File: config.mk
export PLATFORM = asap7
export DESIGN_NAME = f2_cmd_exec
export DESIGN_NICKNAME = d
export VERILOG_FILES = /design/src/rtl/f2_cmd_exec.sv
export SDC_FILE = /design/constraint.sdc
export NUM_CORES = 1
export LEC_CHECK = 0
export BUFFER_PORTS_ARGS = -buffer_cell BUFx2_ASAP7_75t_R
export CAP_MARGIN = 25
export CORE_MARGIN = 1.2
export CORE_UTILIZATION = 30
export CORNER = TC
export CTS_CLUSTER_SIZE = 40
export DETAILED_ROUTE_END_ITERATION = 10
export PLACE_DENSITY = 0.57
export RECOVER_POWER = 25
export SYNTH_ARGS = -nofsm -noshare
export SYNTH_HDL_FRONTEND = slang
export SYNTH_SLANG_ARGS = --single-unit
File: constraint.sdc
# times in ps, capacitances in fF
create_clock -name sysclk -period 370 [get_ports sysclk]
set_input_delay 37 -clock sysclk [delete_from_list [all_inputs] [get_ports sysclk]]
set_output_delay 37 -clock sysclk [all_outputs]
set_load 10 [all_outputs]
File: src/rtl/f2_cmd_exec.sv
// Grid walker: executes single-step move/rotate commands and a timed navigate-home walk.
// Define F2_GRID_WRAP_EN to wrap coordinates at the grid edges instead of saturating.
module f2_cmd_exec #(
    parameter int STEP_DIV = 4,
    parameter int GRID_MAX = 15
) (
    input  logic       sysclk,
    input  logic       rst_n,
    input  logic       set,
    input  logic [2:0] instruction,
    output logic [3:0] pos_x,
    output logic [3:0] pos_y,
    output logic [1:0] heading,
    output logic       busy,
    output logic       done
);

    typedef enum logic [1:0] {
        S_IDLE = 2'd0,
        S_EXEC = 2'd1,
        S_NAV  = 2'd2,
        S_DONE = 2'd3
    } state_t;

    localparam logic [2:0] INS_FWD  = 3'd1;
    localparam logic [2:0] INS_BWD  = 3'd2;
    localparam logic [2:0] INS_ROT  = 3'd3;
    localparam logic [2:0] INS_HOME = 3'd4;
    localparam logic [3:0] P_MAX    = 4'(GRID_MAX);
    localparam logic [7:0] CNT_LOAD = 8'(STEP_DIV - 1);

    state_t     r_state;
    state_t     w_state_nxt;
    logic       r_set_q;
    logic [2:0] r_instr;
    logic [7:0] r_cnt;
    logic [3:0] r_x;
    logic [3:0] r_y;
    logic [1:0] r_hd;

    logic       w_accept;
    logic       w_at_origin;
    logic [1:0] w_dir;
    logic [3:0] w_nx;
    logic [3:0] w_ny;

    function automatic logic [3:0] f_inc(input logic [3:0] v);
`ifdef F2_GRID_WRAP_EN
        return (v == P_MAX) ? 4'd0 : v + 4'd1;
`else
        return (v == P_MAX) ? v : v + 4'd1;
`endif
    endfunction

    function automatic logic [3:0] f_dec(input logic [3:0] v);
`ifdef F2_GRID_WRAP_EN
        return (v == 4'd0) ? P_MAX : v - 4'd1;
`else
        return (v == 4'd0) ? v : v - 4'd1;
`endif
    endfunction

    assign w_accept    = set && !r_set_q && (r_state == S_IDLE);
    assign w_at_origin = (r_x == 4'd0) && (r_y == 4'd0);

    // Backward moves along the opposite compass direction.
    assign w_dir = (r_instr == INS_BWD) ? (r_hd ^ 2'd2) : r_hd;

    always_comb begin
        w_nx = r_x;
        w_ny = r_y;
        case (w_dir)
            2'd0:    w_ny = f_inc(r_y);
            2'd1:    w_nx = f_inc(r_x);
            2'd2:    w_ny = f_dec(r_y);
            default: w_nx = f_dec(r_x);
        endcase
    end

    always_comb begin
        w_state_nxt = r_state;
        case (r_state)
            S_IDLE: begin
                if (w_accept) begin
                    if (instruction == INS_HOME)
                        w_state_nxt = S_NAV;
                    else if (instruction == INS_FWD || instruction == INS_BWD ||
                             instruction == INS_ROT)
                        w_state_nxt = S_EXEC;
                end
            end
            S_EXEC:  w_state_nxt = S_DONE;
            S_NAV:   if (w_at_origin) w_state_nxt = S_DONE;
            S_DONE:  w_state_nxt = S_IDLE;
            default: w_state_nxt = S_IDLE;
        endcase
    end

    always_ff @(posedge sysclk or negedge rst_n) begin
        if (!rst_n) begin
            r_state <= S_IDLE;
            r_set_q <= 1'b0;
            r_instr <= 3'd0;
            r_cnt   <= 8'd0;
            r_x     <= 4'd0;
            r_y     <= 4'd0;
            r_hd    <= 2'd0;
        end else begin
            r_set_q <= set;
            r_state <= w_state_nxt;
            case (r_state)
                S_IDLE: begin
                    if (w_accept) begin
                        r_instr <= instruction;
                        r_cnt   <= CNT_LOAD;
                    end
                end
                S_EXEC: begin
                    if (r_instr == INS_ROT) begin
                        r_hd <= r_hd + 2'd1;
                    end else begin
                        r_x <= w_nx;
                        r_y <= w_ny;
                    end
                end
                S_NAV: begin
                    // Walk x to zero first, then y, one cell per STEP_DIV cycles.
                    if (!w_at_origin) begin
                        if (r_cnt == 8'd0) begin
                            r_cnt <= CNT_LOAD;
                            if (r_x != 4'd0)
                                r_x <= r_x - 4'd1;
                            else
                                r_y <= r_y - 4'd1;
                        end else begin
                            r_cnt <= r_cnt - 8'd1;
                        end
                    end
                end
                default: ;
            endcase
        end
    end

    assign pos_x   = r_x;
    assign pos_y   = r_y;
    assign heading = r_hd;
    assign busy    = (r_state != S_IDLE);
    assign done    = (r_state == S_DONE);

endmodule

Word level (Yosys, flattened, before mapping)

Index checks and enable logic that the tools add are counted.
Widths: inputs -> output; s select.

Add/sub/neg operators: 6
Eq/ne operators: 27
Muxes and demuxes: 26
Bitwise logic cells: 1
Reduce and logical (&&, ||, !) cells: 22

Operator list:

| operator            | count |
|---|---|
| $mux 4              | 12 |
| $pmux 4 s2          | 4 |
| $mux 8              | 3 |
| $ne 2x2->1 const B  | 8 |
| $pmux 8 s2          | 1 |
| $reduce_and 8->1    | 2 |
| $eq 3x2->1 const B  | 4 |
| $mux 2              | 5 |
| $ne 3x3->1 const B  | 3 |
| $add 4x1->4 const B | 2 |
| $eq 4x4->1 const B  | 2 |
| $logic_not 4->1     | 2 |
| $logic_not 8->1     | 1 |
| $pmux 2 s4          | 1 |
| $sub 4x1->4 const B | 2 |
| $sub 8x1->8 const B | 1 |
| $eq 2x2->1 const B  | 3 |
| $ne 3x1->1 const B  | 2 |
| $reduce_and 3->1    | 2 |
| $reduce_bool 2->1   | 3 |
| $eq 2x1->1 const B  | 2 |
| $logic_not 2->1     | 2 |
| $reduce_and 2->1    | 2 |
| $reduce_bool 4->1   | 1 |
| 9 further kinds     | 12 |

Flip-flop bits (word level): 24
Bits of input ports: 6
Output and inout port bits: 12
Word-level logic and storage cells: 89

Logic depth before layout (Yosys ltp)

Gate-level depths: netlist of the first run.

Depth in word-level cells: 7
Gate-level depth with buffers: 7
Depth with buffers taken out: 6

Worst setup path before layout of the first run

Ideal clock, no wire load.

Kind: register to register
From: register r_hd[1] (netlist: heading[1])
To: register r_x[3] (netlist: pos_x[3])
Library setup time: 8.6 ps
Arrival time: 317.6 ps
Data required time: 361.4 ps
Slack: 43.8 ps
Stages on the path, launching flop included: 7
Path buffers: 0
Clock period less this slack: 326.2 ps
Cells stage by stage: DFFASRHQNx1 > INVx1 > AO31x2 > AO221x1 > AND5x1 > OA21x2 > XNOR2x2

Word-level cells in the longest chain between the ends: 7
Elaborated cells on any way between the ends: 13
Those cells by class: 5 x eq/ne; 4 x mux; 1 x bitwise; 3 x reduce/logical

RTL lines:

| element                                       | line | source |
|---|---|---|
| start, declared                               | 39   | `logic [1:0] r_hd;` |
| start signal, assigned                        | 120  | `r_hd <= r_hd + 2'd1;` |
| $not 1->1 (no source line)                    | n/a  |  |
| $mux 2 (*)                                    | 67   | `assign w_dir = (r_instr == INS_BWD) ? (r_hd ^ 2'd2) : r_hd;` |
| $eq 2x2->1 or $logic_not 2->1 (tied branches) | 72   | `case (w_dir)` |
| $reduce_or 2->1 (no source line)              | n/a  |  |
| $pmux 4 s2                                    | 72   |  |
| $mux 4                                        | 119  | `if (r_instr == INS_ROT) begin` |
| $pmux 4 s2                                    | 111  | `case (r_state)` |
| end signal, assigned                          | 122  | `r_x <= w_nx;` |
| end signal, assigned                          | 132  | `r_x <= r_x - 4'd1;` |
| end, declared                                 | 37   | `logic [3:0] r_x;` |

Mark *: on every way between the ends. The rest lies on a longest branch, timed or not. The select of a mux whose other input is x is not followed.
A chain may end at the register's enable or synchronous reset.

Worst setup path in the final report of the first run

From: register r_x[1] (netlist: pos_x[1])
To: register r_x[0] (netlist: pos_x[0])

Word-level cells in the longest chain between the ends: 4
Elaborated cells on any way between the ends: 9
Those cells by class: 5 x eq/ne; 4 x reduce/logical

RTL lines:

| element                               | line   | source |
|---|---|---|
| $logic_not 4->1                       | 59, 64 |  |
| $logic_and 1x1->1                     | 64     | `assign w_at_origin = (r_x == 4'd0) && (r_y == 4'd0);` |
| $ne 2x2->1 (no source line)           | n/a    |  |
| $reduce_and 8->1 (no source line) (*) | n/a    |  |

Mark *: on every way between the ends. The rest lies on a longest branch, timed or not.

==> metrics, run 1 <==
clock period minus worst slack 317 ps; CP Max Fanout 6; final routed wire length divided by cell count approximately 1.6 um; most numerous cell in the Yosys netlist DFFASRHQNx1_ASAP7_75t_R; First-pass DRT Iterations 3; overall die area around 120 sq um; total leakage power approximately 17 nW; post-synthesis cell type with the largest combined area DFFASRHQNx1_ASAP7_75t_R; antenna-violating nets left 0; Worst Setup Start Kind flip-flop; worst-case headroom to the max-slew limit 0.654; clock latency reported for the late side of the worst-skew pair between 50 and 60 ps; net switching power slightly below 0.3 mW; Die Span Y approximately 11 um; row count 31; Yosys warning total 1; placeable core region 72.3 sq um; result of the run complete, no violations; actual slew at the worst max-slew pin 111 ps; Inserted Diodes 0; cell count after synthesis 166; number of sinks driven by the clock tree 24; number of buffers added to fix hold violations after cts 5; H-tree Lvls 1; number of maximum-capacitance violations 0; width of the die around 11 um; arrival time worst endpoint around 360 ps; clock tree from TritonCTS done; final weighted congestion in routability-driven placement between 0.5 and 0.6; Clock Pin Slew Worst Setup and Hold Paths 43 ps; synthesis-stage register bit count 24; # Post-CTS Setup Buffers 0; final setup TNS 0 ps; Switching Fraction 0.502; peak clock frequency supported by timing 3150 MHz; Async SR Flop Fraction 1.00; number of CTS-inserted buffers 3; element type at the critical path end flip-flop; Power Density 21,200 nW/um^2; P&R area growth vs syn 20.6%; number of remaining DRC errors 0; fraction of layout instances using a drive strength above 1 0.288; required time of the critical path slightly above 400 ps; final worst clock skew 4.85 ps; setup repair after global routing missed its margin false; critical path class flip-flop to flip-flop; routed vias/inst around 6; number of buffers on the longest clock path 2; final number of hold-violating endpoints 0; drt initial violations 58; Flop pwr share 0.257; predominant post-synthesis flop cell DFFASRHQNx1_ASAP7_75t_R; CTS root buffer BUFx2_ASAP7_75t_R; worst reg2reg path depth 6; summed instance area of the synthesized netlist about 23 sq um; final max-slew violation count 0; cells taking the most area after synthesis DFFASRHQNx1_ASAP7_75t_R (40%), XNOR2x2_ASAP7_75t_R (5.6%), NOR2x1_ASAP7_75t_R (4.6%); Final HPWL DP between 300 and 400 um; number of input and output port buffers inserted 17; via count of the first global-routing pass roughly 1,500; Filler Cells Inserted roughly 370; total I/O pin count 18; clock network fraction of design power 0.072; final period utilization 0.857; Unique masters post-synth 34; Int Pwr between 0.2 and 0.3 mW; Tightest Hold Check Type primary input to async pin; via total after detailed routing between 1,500 and 2,000; commonest cells in the netlist DFFASRHQNx1_ASAP7_75t_R (24), INVx1_ASAP7_75t_R (23), NOR2x1_ASAP7_75t_R (12); number of non-filler instances in the completed layout around 280; first-pass GRT wire length approximately 700 um; overall routed net length ~430 um; Total Nets Final ~220; placed cell count 267; overflow left after global routing 0; Setup Viol. Count Final 0; starting utilization of the core area 0.316; sequential element share of the synthesized area 0.398; overall routing resource usage 0.0442; largest net degree at the start of global routing 25; cells resized by post-CTS repair 0; Avg Cell Area, Syn roughly 0.14 sq um; IR drop worst, VDD ~3300 uV; portion of total power attributed to combinational logic 0.671; post-synth top area share 0.398
==> metal layers <==
layer  global-route usage  routed length, um  part of all wire
M7                      0                  0                 0
M6                      0                  0                 0
M5                 0.0178                 13             0.030
M4                 0.0156                 28             0.065
M3                 0.0802                207              0.48
M2                  0.103                183              0.42
==> kinds of logic (layout without fill, tap and decap cells) <==
group                  count (synthesis)  after routing  share of synthesized area
flip-flops                            24             24                      0.398
AO/OA/AOI/OAI                         37             37                      0.191
XOR/XNOR                               9              9                     0.0637
other                                  1             24                    0.00191
AND/OR/NAND/NOR                       64             64                      0.268
buffers and inverters                 31             57                     0.0771
==> worst max-delay path, cell delays in order (launching register included) <==
cell	delay (ps)
DFFASRHQNx1_ASAP7_75t_R	84
AND4x2_ASAP7_75t_R	56
AO211x2_ASAP7_75t_R	38
AO221x1_ASAP7_75t_R	38
AOI221x1_ASAP7_75t_R	31
OA21x2_ASAP7_75t_R	31
XNOR2x2_ASAP7_75t_R	28
==> placed cells by master (no fill, tap or decap), types with 5 or more instances in the layout <==
master                   Yosys  routed
AND3x1_ASAP7_75t_R           8       8
XNOR2x2_ASAP7_75t_R          8       8
TIEHIx1_ASAP7_75t_R          1      24
NOR2x1_ASAP7_75t_R          12      12
OR3x1_ASAP7_75t_R            5       5
DFFASRHQNx1_ASAP7_75t_R     24      24
AOI21x1_ASAP7_75t_R          5       5
AO21x1_ASAP7_75t_R           9       9
AND5x1_ASAP7_75t_R           5       5
AND4x1_ASAP7_75t_R           8       8
OA21x2_ASAP7_75t_R           6       6
BUFx3_ASAP7_75t_R            3       6
OAI21x1_ASAP7_75t_R          5       5
NAND2x1_ASAP7_75t_R         11      11
AND2x2_ASAP7_75t_R           5       5
INVx1_ASAP7_75t_R           23      23
BUFx2_ASAP7_75t_R            2      26
==> power by group through the flow <==
stage	logic, mW	registers (mW)	clock network, mW
floorplan	0.351	0.145	0
global placement	0.391	0.153	0
detailed placement	0.392	0.153	0
CTS	0.394	0.150	0.0433
global route	0.411	0.153	0.0456
finish	0.392	0.150	0.0421
==> through the flow <==
| step | worst slack (ps) | util | cell area [sq um] | total power, mW | hold slack, ps |
|---|---|---|---|---|---|
| after floorplan | 43.8 | - | 23.9 | 0.496 | 15.8 |
| after global placement | 57.6 | 0.370 | 26.8 | 0.544 | 46.7 |
| after detailed placement | 54.7 | 0.370 | 26.8 | 0.545 | 46.5 |
| after CTS | 52.2 | 0.380 | 27.5 | 0.588 | 0.385 |
| after global routing | 41.1 | 0.381 | 27.6 | 0.610 | 11.5 |
| final | 52.8 | 0.381 | 27.6 | 0.584 | 10.2 |
==> path summary, 6_finish.rpt <==
| path | from | to | slack (ps) |
|---|---|---|---|
| max | pos_x[1] | pos_x[0] | 53 |
| min | rst_n | r_cnt[6] | 10 |
| max reg2reg | pos_x[1] | pos_x[0] | 53 |
| min reg2reg | r_cnt[1] | r_cnt[1] | 66 |
| max in group asynchronous | rst_n | r_cnt[5] | 331 |
| min in group sysclk | set | r_set_q | 17 |
==> state kept, by name (all words and copies together), names as in the netlist <==
name,flops
pos_x,4
r_cnt,8
r_set_q,1
heading,2
pos_y,4
r_instr,3
r_state,2
==> layout make-up <==
type / count / area (sq um) / share of cell area
multi-input cells: 110 / 12.0 / 0.434
flip-flops and latches: 24 / 9.10 / 0.330
repair buffers: 29 / 2.20 / 0.0798
well taps: 62 / 1.81 / 0.0655
inverters: 24 / 1.06 / 0.0386
tie cells: 24 / 1.05 / 0.0381
clock buffers: 4 / 0.394 / 0.0143
No activity file was read; power rests on OpenSTA's default activity.
==> run 2, diff against run 1 <==
--- a/config.mk
+++ b/config.mk
@@ -5,6 +5,7 @@
 export SDC_FILE = /design/constraint.sdc
 export NUM_CORES = 1
 export LEC_CHECK = 0
+export ABC_AREA = 1
 export BUFFER_PORTS_ARGS = -buffer_cell BUFx2_ASAP7_75t_R
 export CAP_MARGIN = 25
 export CORE_MARGIN = 1.2
@@ -12,7 +13,6 @@
 export CORNER = TC
 export CTS_CLUSTER_SIZE = 40
 export DETAILED_ROUTE_END_ITERATION = 10
-export PLACE_DENSITY = 0.57
 export RECOVER_POWER = 25
 export SYNTH_ARGS = -nofsm -noshare
 export SYNTH_HDL_FRONTEND = slang
==> run 2 against run 1 <==
Compared with the run above:
- sequential power fell by 6%
- worst hold slack got worse by 5.6 ps
- fmax rose by 2.8%
- first-iteration DRC count fell by 45%
- synthesized cell count rose by 18%
- setup slack improved by 8.5 ps
- largest cell class unchanged
==> metrics, run 2 <==
number of maximum-capacitance violations 0 (unchanged); most numerous cell in the Yosys netlist INVx1_ASAP7_75t_R; overall die area 137 sq um (+11%); number of CTS-inserted buffers 3 (unchanged); standard cell area after detailed placement 30.1 sq um (+12%); cells resized by post-CTS repair 0 (unchanged); worst setup margin 61.3 ps (+8.51 ps); largest reg by FF count r_cnt; clock tree from TritonCTS done; number of sinks driven by the clock tree 24 (unchanged); summed instance area of the synthesized netlist 26.0 sq um (+14%); Power, Total 0.619 mW (+6.0%); CTS root buffer BUFx2_ASAP7_75t_R; sequential element share of the synthesized area 0.350 (-0.0475); Tightest Hold Check Type primary input to flip-flop; Unique masters post-synth 29 (-15%); Clock Pin Slew Worst Setup and Hold Paths 42 ps (about the same); IR drop worst, VDD 4250 uV (+29%); final routed wire length divided by cell count 1.30 um (-16%); final worst clock skew 5.38 ps (+0.523 ps); largest net degree at the start of global routing 25 (unchanged); placeable core region 82.3 sq um (+14%); overflow left after global routing 0 (unchanged); Non-Filler Cell Area, Final 30.8 sq um (+12%); number of remaining DRC errors 0 (unchanged); setup repair after global routing missed its margin false; result of the run complete, no violations; CP Max Fanout 9 (+3); starting utilization of the core area 0.316 (-0.000535); total I/O pin count 18 (unchanged); actual slew at the worst max-slew pin 116 ps (+5.45 ps); Avg Cell Area, Syn 0.133 sq um (-3.8%); overall routed net length 404 um (-6.5%); element type at the critical path end flip-flop; top library cells by usage in the layout, fill and taps aside INVx1_ASAP7_75t_R (31), NAND2x1_ASAP7_75t_R (29), BUFx2_ASAP7_75t_R (25); final weighted congestion in routability-driven placement 0.543 (+3.9%); clock latency reported for the late side of the worst-skew pair 50 ps (about the same); cell count after synthesis 196 (+18%); Async SR Flop Fraction 1.00 (unchanged); first-pass GRT wire length 701 um (-0.43%); final number of hold-violating endpoints 0 (unchanged); First-pass DRT Iterations 2 (-1); synthesis-stage register bit count 24 (unchanged); antenna-violating nets left 0 (unchanged); commonest cells in the netlist INVx1_ASAP7_75t_R (31), NAND2x1_ASAP7_75t_R (29), DFFASRHQNx1_ASAP7_75t_R (24); Worst Setup Start Kind flip-flop; via total after detailed routing 1,670 (+0.24%); commonest non-fill, non-tap cell in the layout INVx1_ASAP7_75t_R; required time of the critical path 402 ps (-9 ps); cells taking the most area after synthesis DFFASRHQNx1_ASAP7_75t_R (35%), NAND2x1_ASAP7_75t_R (9.8%), NAND3x1_ASAP7_75t_R (6.8%); fraction of layout instances using a drive strength above 1 0.266 (-0.0220); Inserted Diodes 0 (unchanged); via count of the first global-routing pass 1,538 (+0.52%); Final HPWL DP 330 um (+3.4%); Setup Viol. Count Final 0 (unchanged); Die Span Y 11.7 um (+5.2%); row count 33 (+6.5%); arrival time worst endpoint 341 ps (-17 ps); post-synth top area share 0.350 (-0.0475); Post-Place Worst Slack 62.5 ps (+7.86 ps); peak clock frequency supported by timing 3240 MHz (+2.8%); Total Nets Final 251 (+13%); final period utilization 0.834 (-0.0230); P&R area growth vs syn 18.6%; post-synthesis cell type with the largest combined area DFFASRHQNx1_ASAP7_75t_R; max reg flops 8 (unchanged); total leakage power 20.0 nW (+18%); number of input and output port buffers inserted 17 (unchanged); width of the die 11.7 um (+5.2%); overall routing resource usage 0.0383 (-0.00594); critical path class flip-flop to flip-flop; final max-slew violation count 0 (unchanged); clock period minus worst slack 309 ps (-8.51 ps); Power Density 20,100 nW/um^2 (-5.1%); routed vias/inst 5.39 (-10%); Yosys warning total 1 (unchanged); number of buffers on the longest clock path 2 (unchanged); drt initial violations 32 (-45%); H-tree Lvls 1 (unchanged); worst-case headroom to the max-slew limit 0.637 (-0.0170); predominant post-synthesis flop cell DFFASRHQNx1_ASAP7_75t_R; final setup TNS 0 ps (unchanged)
run 2: cell count changes after synthesis, sizes merged, moves of 6 or more:
cell   change
AND4       -7
NAND2     +22
NAND3     +10
BUF        -6
XNOR2      -8
XOR2      +12
NOR2       +7
INV       +11
AND3       -6
OAI21     +10
run 2: worst paths after layout:
path	startpoint	end	slack, ps	cells after the start
worst min-delay path	instruction[2]	r_instr[2]	5	2
worst max register to register	r_state[1]	pos_x[1]	61	9
worst max-delay path	r_state[1]	pos_x[1]	61	9
min in group asynchronous	rst_n	pos_x[2]	7	2
worst min register to register	r_cnt[3]	r_cnt[3]	55	1
max in group asynchronous	rst_n	pos_y[2]	327	2
run 2: where the power goes:
group          internal (mW)  total, mW  switching [mW]
Combinational          0.157      0.438           0.280
Sequential             0.104      0.141          0.0371
Clock                 0.0175     0.0405          0.0230
run 2: area by class of cell:
cell class,instances,area [sq um]
repair buffers,22,1.60
tie cells,24,1.05
fillers,411,51.5
multi-input cells,135,15.1
flip-flops and latches,24,9.10
clock buffers,4,0.394
inverters,35,1.62
well taps,66,1.92
run 2: routing by layer:
layer	routed length, um	vias to the layer above	GRT usage	share of wire
M1	-	688	-	-
M2	180	925	0.0931	0.45
M3	189	50	0.0720	0.47
M4	27	7	0.0158	0.067
M5	5	0	0.00604	0.012
M6	0	0	0	0
M7	0	-	0	0
run 2: kinds of logic after synthesis:
group	share of synthesized area
compound gates	0.183
flops	0.350
buf+inv	0.0657
xor+xnor	0.0808
other cells	0.00168
simple gates	0.319
run 2: per-stage QoR:
stage | utilization | hold WS, ps | cells
2_1_floorplan | - | 15.8 | 219
3_3_place_gp | 0.365 | 45.1 | 301
3_5_place_dp | 0.365 | 45.2 | 301
4_1_cts | 0.373 | 0.418 | 308
5_1_grt | 0.375 | 1.82 | 310
6_report | 0.375 | 4.57 | 310
run 2: repair_timing:
item	4_1_cts	5_1_grt
setup buffers	0	0
hold buffers	3	2
endpoints found under the hold margin	23	2
run 2: worst max-delay path, cell delays in order, from the launching register on:
cell                     delay (ps)
DFFASRHQNx1_ASAP7_75t_R          86
INVx4_ASAP7_75t_R                19
NAND2x2_ASAP7_75t_R              22
INVx1_ASAP7_75t_R                36
OA21x2_ASAP7_75t_R               31
AND2x2_ASAP7_75t_R               22
INVx1_ASAP7_75t_R                22
NAND2x2_ASAP7_75t_R              25
NAND2x1_ASAP7_75t_R              14
NAND2x1_ASAP7_75t_R              12
==> run 3, diff against run 2 <==
--- a/config.mk
+++ b/config.mk
@@ -5,7 +5,7 @@
 export SDC_FILE = /design/constraint.sdc
 export NUM_CORES = 1
 export LEC_CHECK = 0
-export ABC_AREA = 1
+export ABC_AREA = 0
 export BUFFER_PORTS_ARGS = -buffer_cell BUFx2_ASAP7_75t_R
 export CAP_MARGIN = 25
 export CORE_MARGIN = 1.2
==> constraint.sdc (replaced) <==
# times in ps, capacitances in fF
create_clock -name sysclk -period 270 [get_ports sysclk]
set_input_delay 27 -clock sysclk [delete_from_list [all_inputs] [get_ports sysclk]]
set_output_delay 27 -clock sysclk [all_outputs]
set_load 10 [all_outputs]
==> run 3 against run 2 <==
Compared with the run above:
- the flow now finishes with violations (negative setup slack)
- critical path type unchanged
- design area grew 3.1%
- die area shrank 9.6%
- sequential share of layout area shrank 0.89 points
- largest cell class unchanged
==> metrics, run 3 (synthesized netlist as in run 1, its figures left out) <==
final routed wire length divided by cell count 1.39 um (+6.7%); worst setup margin -20.7 ps (-82.0 ps); total leakage power 23.3 nW (+17%); starting utilization of the core area 0.316 (+0.000535); slowest library cell on the worst path DFFASRHQNx1_ASAP7_75t_R; required time of the critical path 304 ps (-99 ps); number of sinks driven by the clock tree 24 (unchanged); final max-slew violation count 0 (unchanged); Setup Viol. Count Final 8 (+8); drt initial violations 83 (+160%); worst reg2reg path depth 6 (-3); final number of hold-violating endpoints 0 (unchanged); Routed M3 length 216 um (+14%); final weighted congestion in routability-driven placement 0.546 (+0.55%); clock tree from TritonCTS done; via count of the first global-routing pass 1,703 (+11%); Die Span Y 11.1 um (-4.9%); number of input and output port buffers inserted 17 (unchanged); number of buffers on the longest clock path 2 (unchanged); max reg flops 8 (unchanged); top library cells by usage in the layout, fill and taps aside BUFx3_ASAP7_75t_R (45), BUFx2_ASAP7_75t_R (26), DFFASRHQNx1_ASAP7_75t_R (24), TIEHIx1_ASAP7_75t_R (24), INVx1_ASAP7_75t_R (22); number of remaining DRC errors 0 (unchanged); CP Buf/Inv Count 1 (-2); P&R area growth vs syn 38.9%; worst-case headroom to the max-slew limit 0.662 (+0.0248); antenna-violating nets left 0 (unchanged); overall routing resource usage 0.0458 (+0.00754); overflow left after global routing 0 (unchanged); CTS root buffer BUFx2_ASAP7_75t_R; CP Max Fanout 6 (-3); fraction of layout instances using a drive strength above 1 0.419 (+0.152); number of maximum-capacitance violations 0 (unchanged); Power, Total 0.951 mW (+53%); First-pass DRT Iterations 4 (+2); routed wire length on M4 29 um (+7.4%); setup repair after global routing missed its margin true; Final HPWL DP 343 um (+3.8%); first-pass GRT wire length 759 um (+8.3%); total I/O pin count 18 (unchanged); peak per-stage delay on the critical path 69 ps (-16 ps); overall routed net length 445 um (+10%); Inserted Diodes 0 (unchanged); cell-by-cell listing of the critical path INVx1, OR4x1, AND5x1, OR4x2, OR3x1, XNOR2x1; launch instance of the worst register-to-register path r_instr[2]; peak clock frequency supported by timing 3440 MHz (+6.2%); fin util 0.440 (+0.0649); Power Density 29,900 nW/um^2 (+49%); number of CTS-inserted buffers 3 (unchanged); commonest non-fill, non-tap cell in the layout BUFx3_ASAP7_75t_R; final period utilization 1.08 (+0.242); clock latency reported for the late side of the worst-skew pair 50 ps (about the same); critical path class flip-flop to flip-flop; placeable core region 72.3 sq um (-12%); element type at the critical path end flip-flop; violations in the final reports negative setup slack; result of the run complete, but fails checks; arrival time worst endpoint 324 ps (-17 ps); Clock Pin Slew Worst Setup and Hold Paths 41 ps (about the same); reg2reg setup slack -21 ps (-82 ps); row count 31 (-6.1%); largest reg by FF count r_cnt; final worst clock skew 5.11 ps (-0.268 ps); width of the die 11.1 um (-4.9%); Tightest Hold Check Type primary input to async pin; category of cells accounting for the largest share of critical-path delay simple AND/OR/NAND/NOR gates; clock period minus worst slack 291 ps (-18.0 ps); H-tree Lvls 1 (unchanged); actual slew at the worst max-slew pin 108 ps (-7.94 ps); overall die area 124 sq um (-9.6%); Critical R2R Capture pos_y[1]; largest net degree at the start of global routing 25 (unchanged); IR drop worst, VDD 6030 uV (+42%); routed vias/inst 5.75 (+6.7%); Post-Place Worst Slack -17.6 ps (-80.2 ps); via total after detailed routing 1,839 (+10%); Worst Setup Start Kind flip-flop; routed length on M2 185 um (+2.8%); Total Nets Final 265 (+5.6%)
## run 3: changes by cell type in the layout (fill, tap and decap cells not counted), moves of 5 or more
| cell | change |
|---|---|
| NOR2x1_ASAP7_75t_R | -6 |
| NAND3x1_ASAP7_75t_R | -10 |
| NAND2x1_ASAP7_75t_R | -19 |
| BUFx3_ASAP7_75t_R | +45 |
| INVx1_ASAP7_75t_R | -9 |
| AND3x1_ASAP7_75t_R | +6 |
| AND5x1_ASAP7_75t_R | +5 |
| XNOR2x2_ASAP7_75t_R | +7 |
| OAI21x1_ASAP7_75t_R | -10 |
| AND4x1_ASAP7_75t_R | +7 |
| XOR2x2_ASAP7_75t_R | -11 |
## run 3: how the worst max path moves through the flow
stage,startpoint,to,slack [ps],cells after the start
floorplan,pos_x[0],pos_y[1],-26,7
global placement,r_state[1],pos_y[1],-16,6
detailed placement,r_state[1],pos_y[1],-18,6
CTS,r_state[1],pos_y[1],-20,6
global route,r_state[1],pos_y[1],-26,6
finish,r_instr[2],pos_y[1],-21,6
## run 3: repair_timing
| item | CTS | global route |
|---|---|---|
| gates resized for setup | 0 | 4 |
| endpoints found under the hold margin | 28 | 0 |
| pin swaps | 11 | 1 |
| hold buffers | 6 | 0 |
| setup endpoints to repair | 9 | 13 |
| setup buffers | 6 | 3 |
## run 3: worst reg2reg max path: stages, from the launching register on
cell	delay (ps)
DFFASRHQNx1_ASAP7_75t_R	69
INVx1_ASAP7_75t_R	12
OR4x1_ASAP7_75t_R	51
AND5x1_ASAP7_75t_R	34
OR4x2_ASAP7_75t_R	56
OR3x1_ASAP7_75t_R	38
XNOR2x1_ASAP7_75t_R	13
## run 3: area by class of cell
type | count | area (sq um)
clock buffer | 4 | 0.394
tie | 24 | 1.05
timing repair buffer | 72 | 6.17
multi-input combinational | 110 | 12.2
fill | 389 | 40.5
tap | 62 | 1.81
inverter | 24 | 1.09
sequential | 24 | 9.10
## run 3: metrics by stage
| stage | std cells | hold slack, ps | cell area [sq um] | setup TNS (ps) |
|---|---|---|---|---|
| floorplan | 189 | 5.84 | 24.0 | -170 |
| global placement | 301 | 37.4 | 29.9 | -82.3 |
| detailed placement | 301 | 37.2 | 29.9 | -76.6 |
| CTS | 317 | 2.24 | 31.2 | -100 |
| global route | 320 | 1.95 | 31.8 | -165 |
| finish | 320 | 0.127 | 31.8 | -104 |
## run 3: metal layers
metal | vias up | share of wire | GRT usage
M7 | - | 0 | 0
M6 | 0 | 0 | 0
M5 | 0 | 0.029 | 0.0158
M4 | 14 | 0.065 | 0.0130
M3 | 67 | 0.49 | 0.0891
M2 | 1017 | 0.42 | 0.105
M1 | 741 | - | -
## run 3: where the power goes
group          internal [mW]  switching, mW  total (mW)  leakage, nW
combinational          0.338          0.372       0.710         18.9
sequential             0.155         0.0289       0.184         3.99
clock                 0.0240         0.0326      0.0565        0.443
total                  0.517          0.433       0.951         23.3
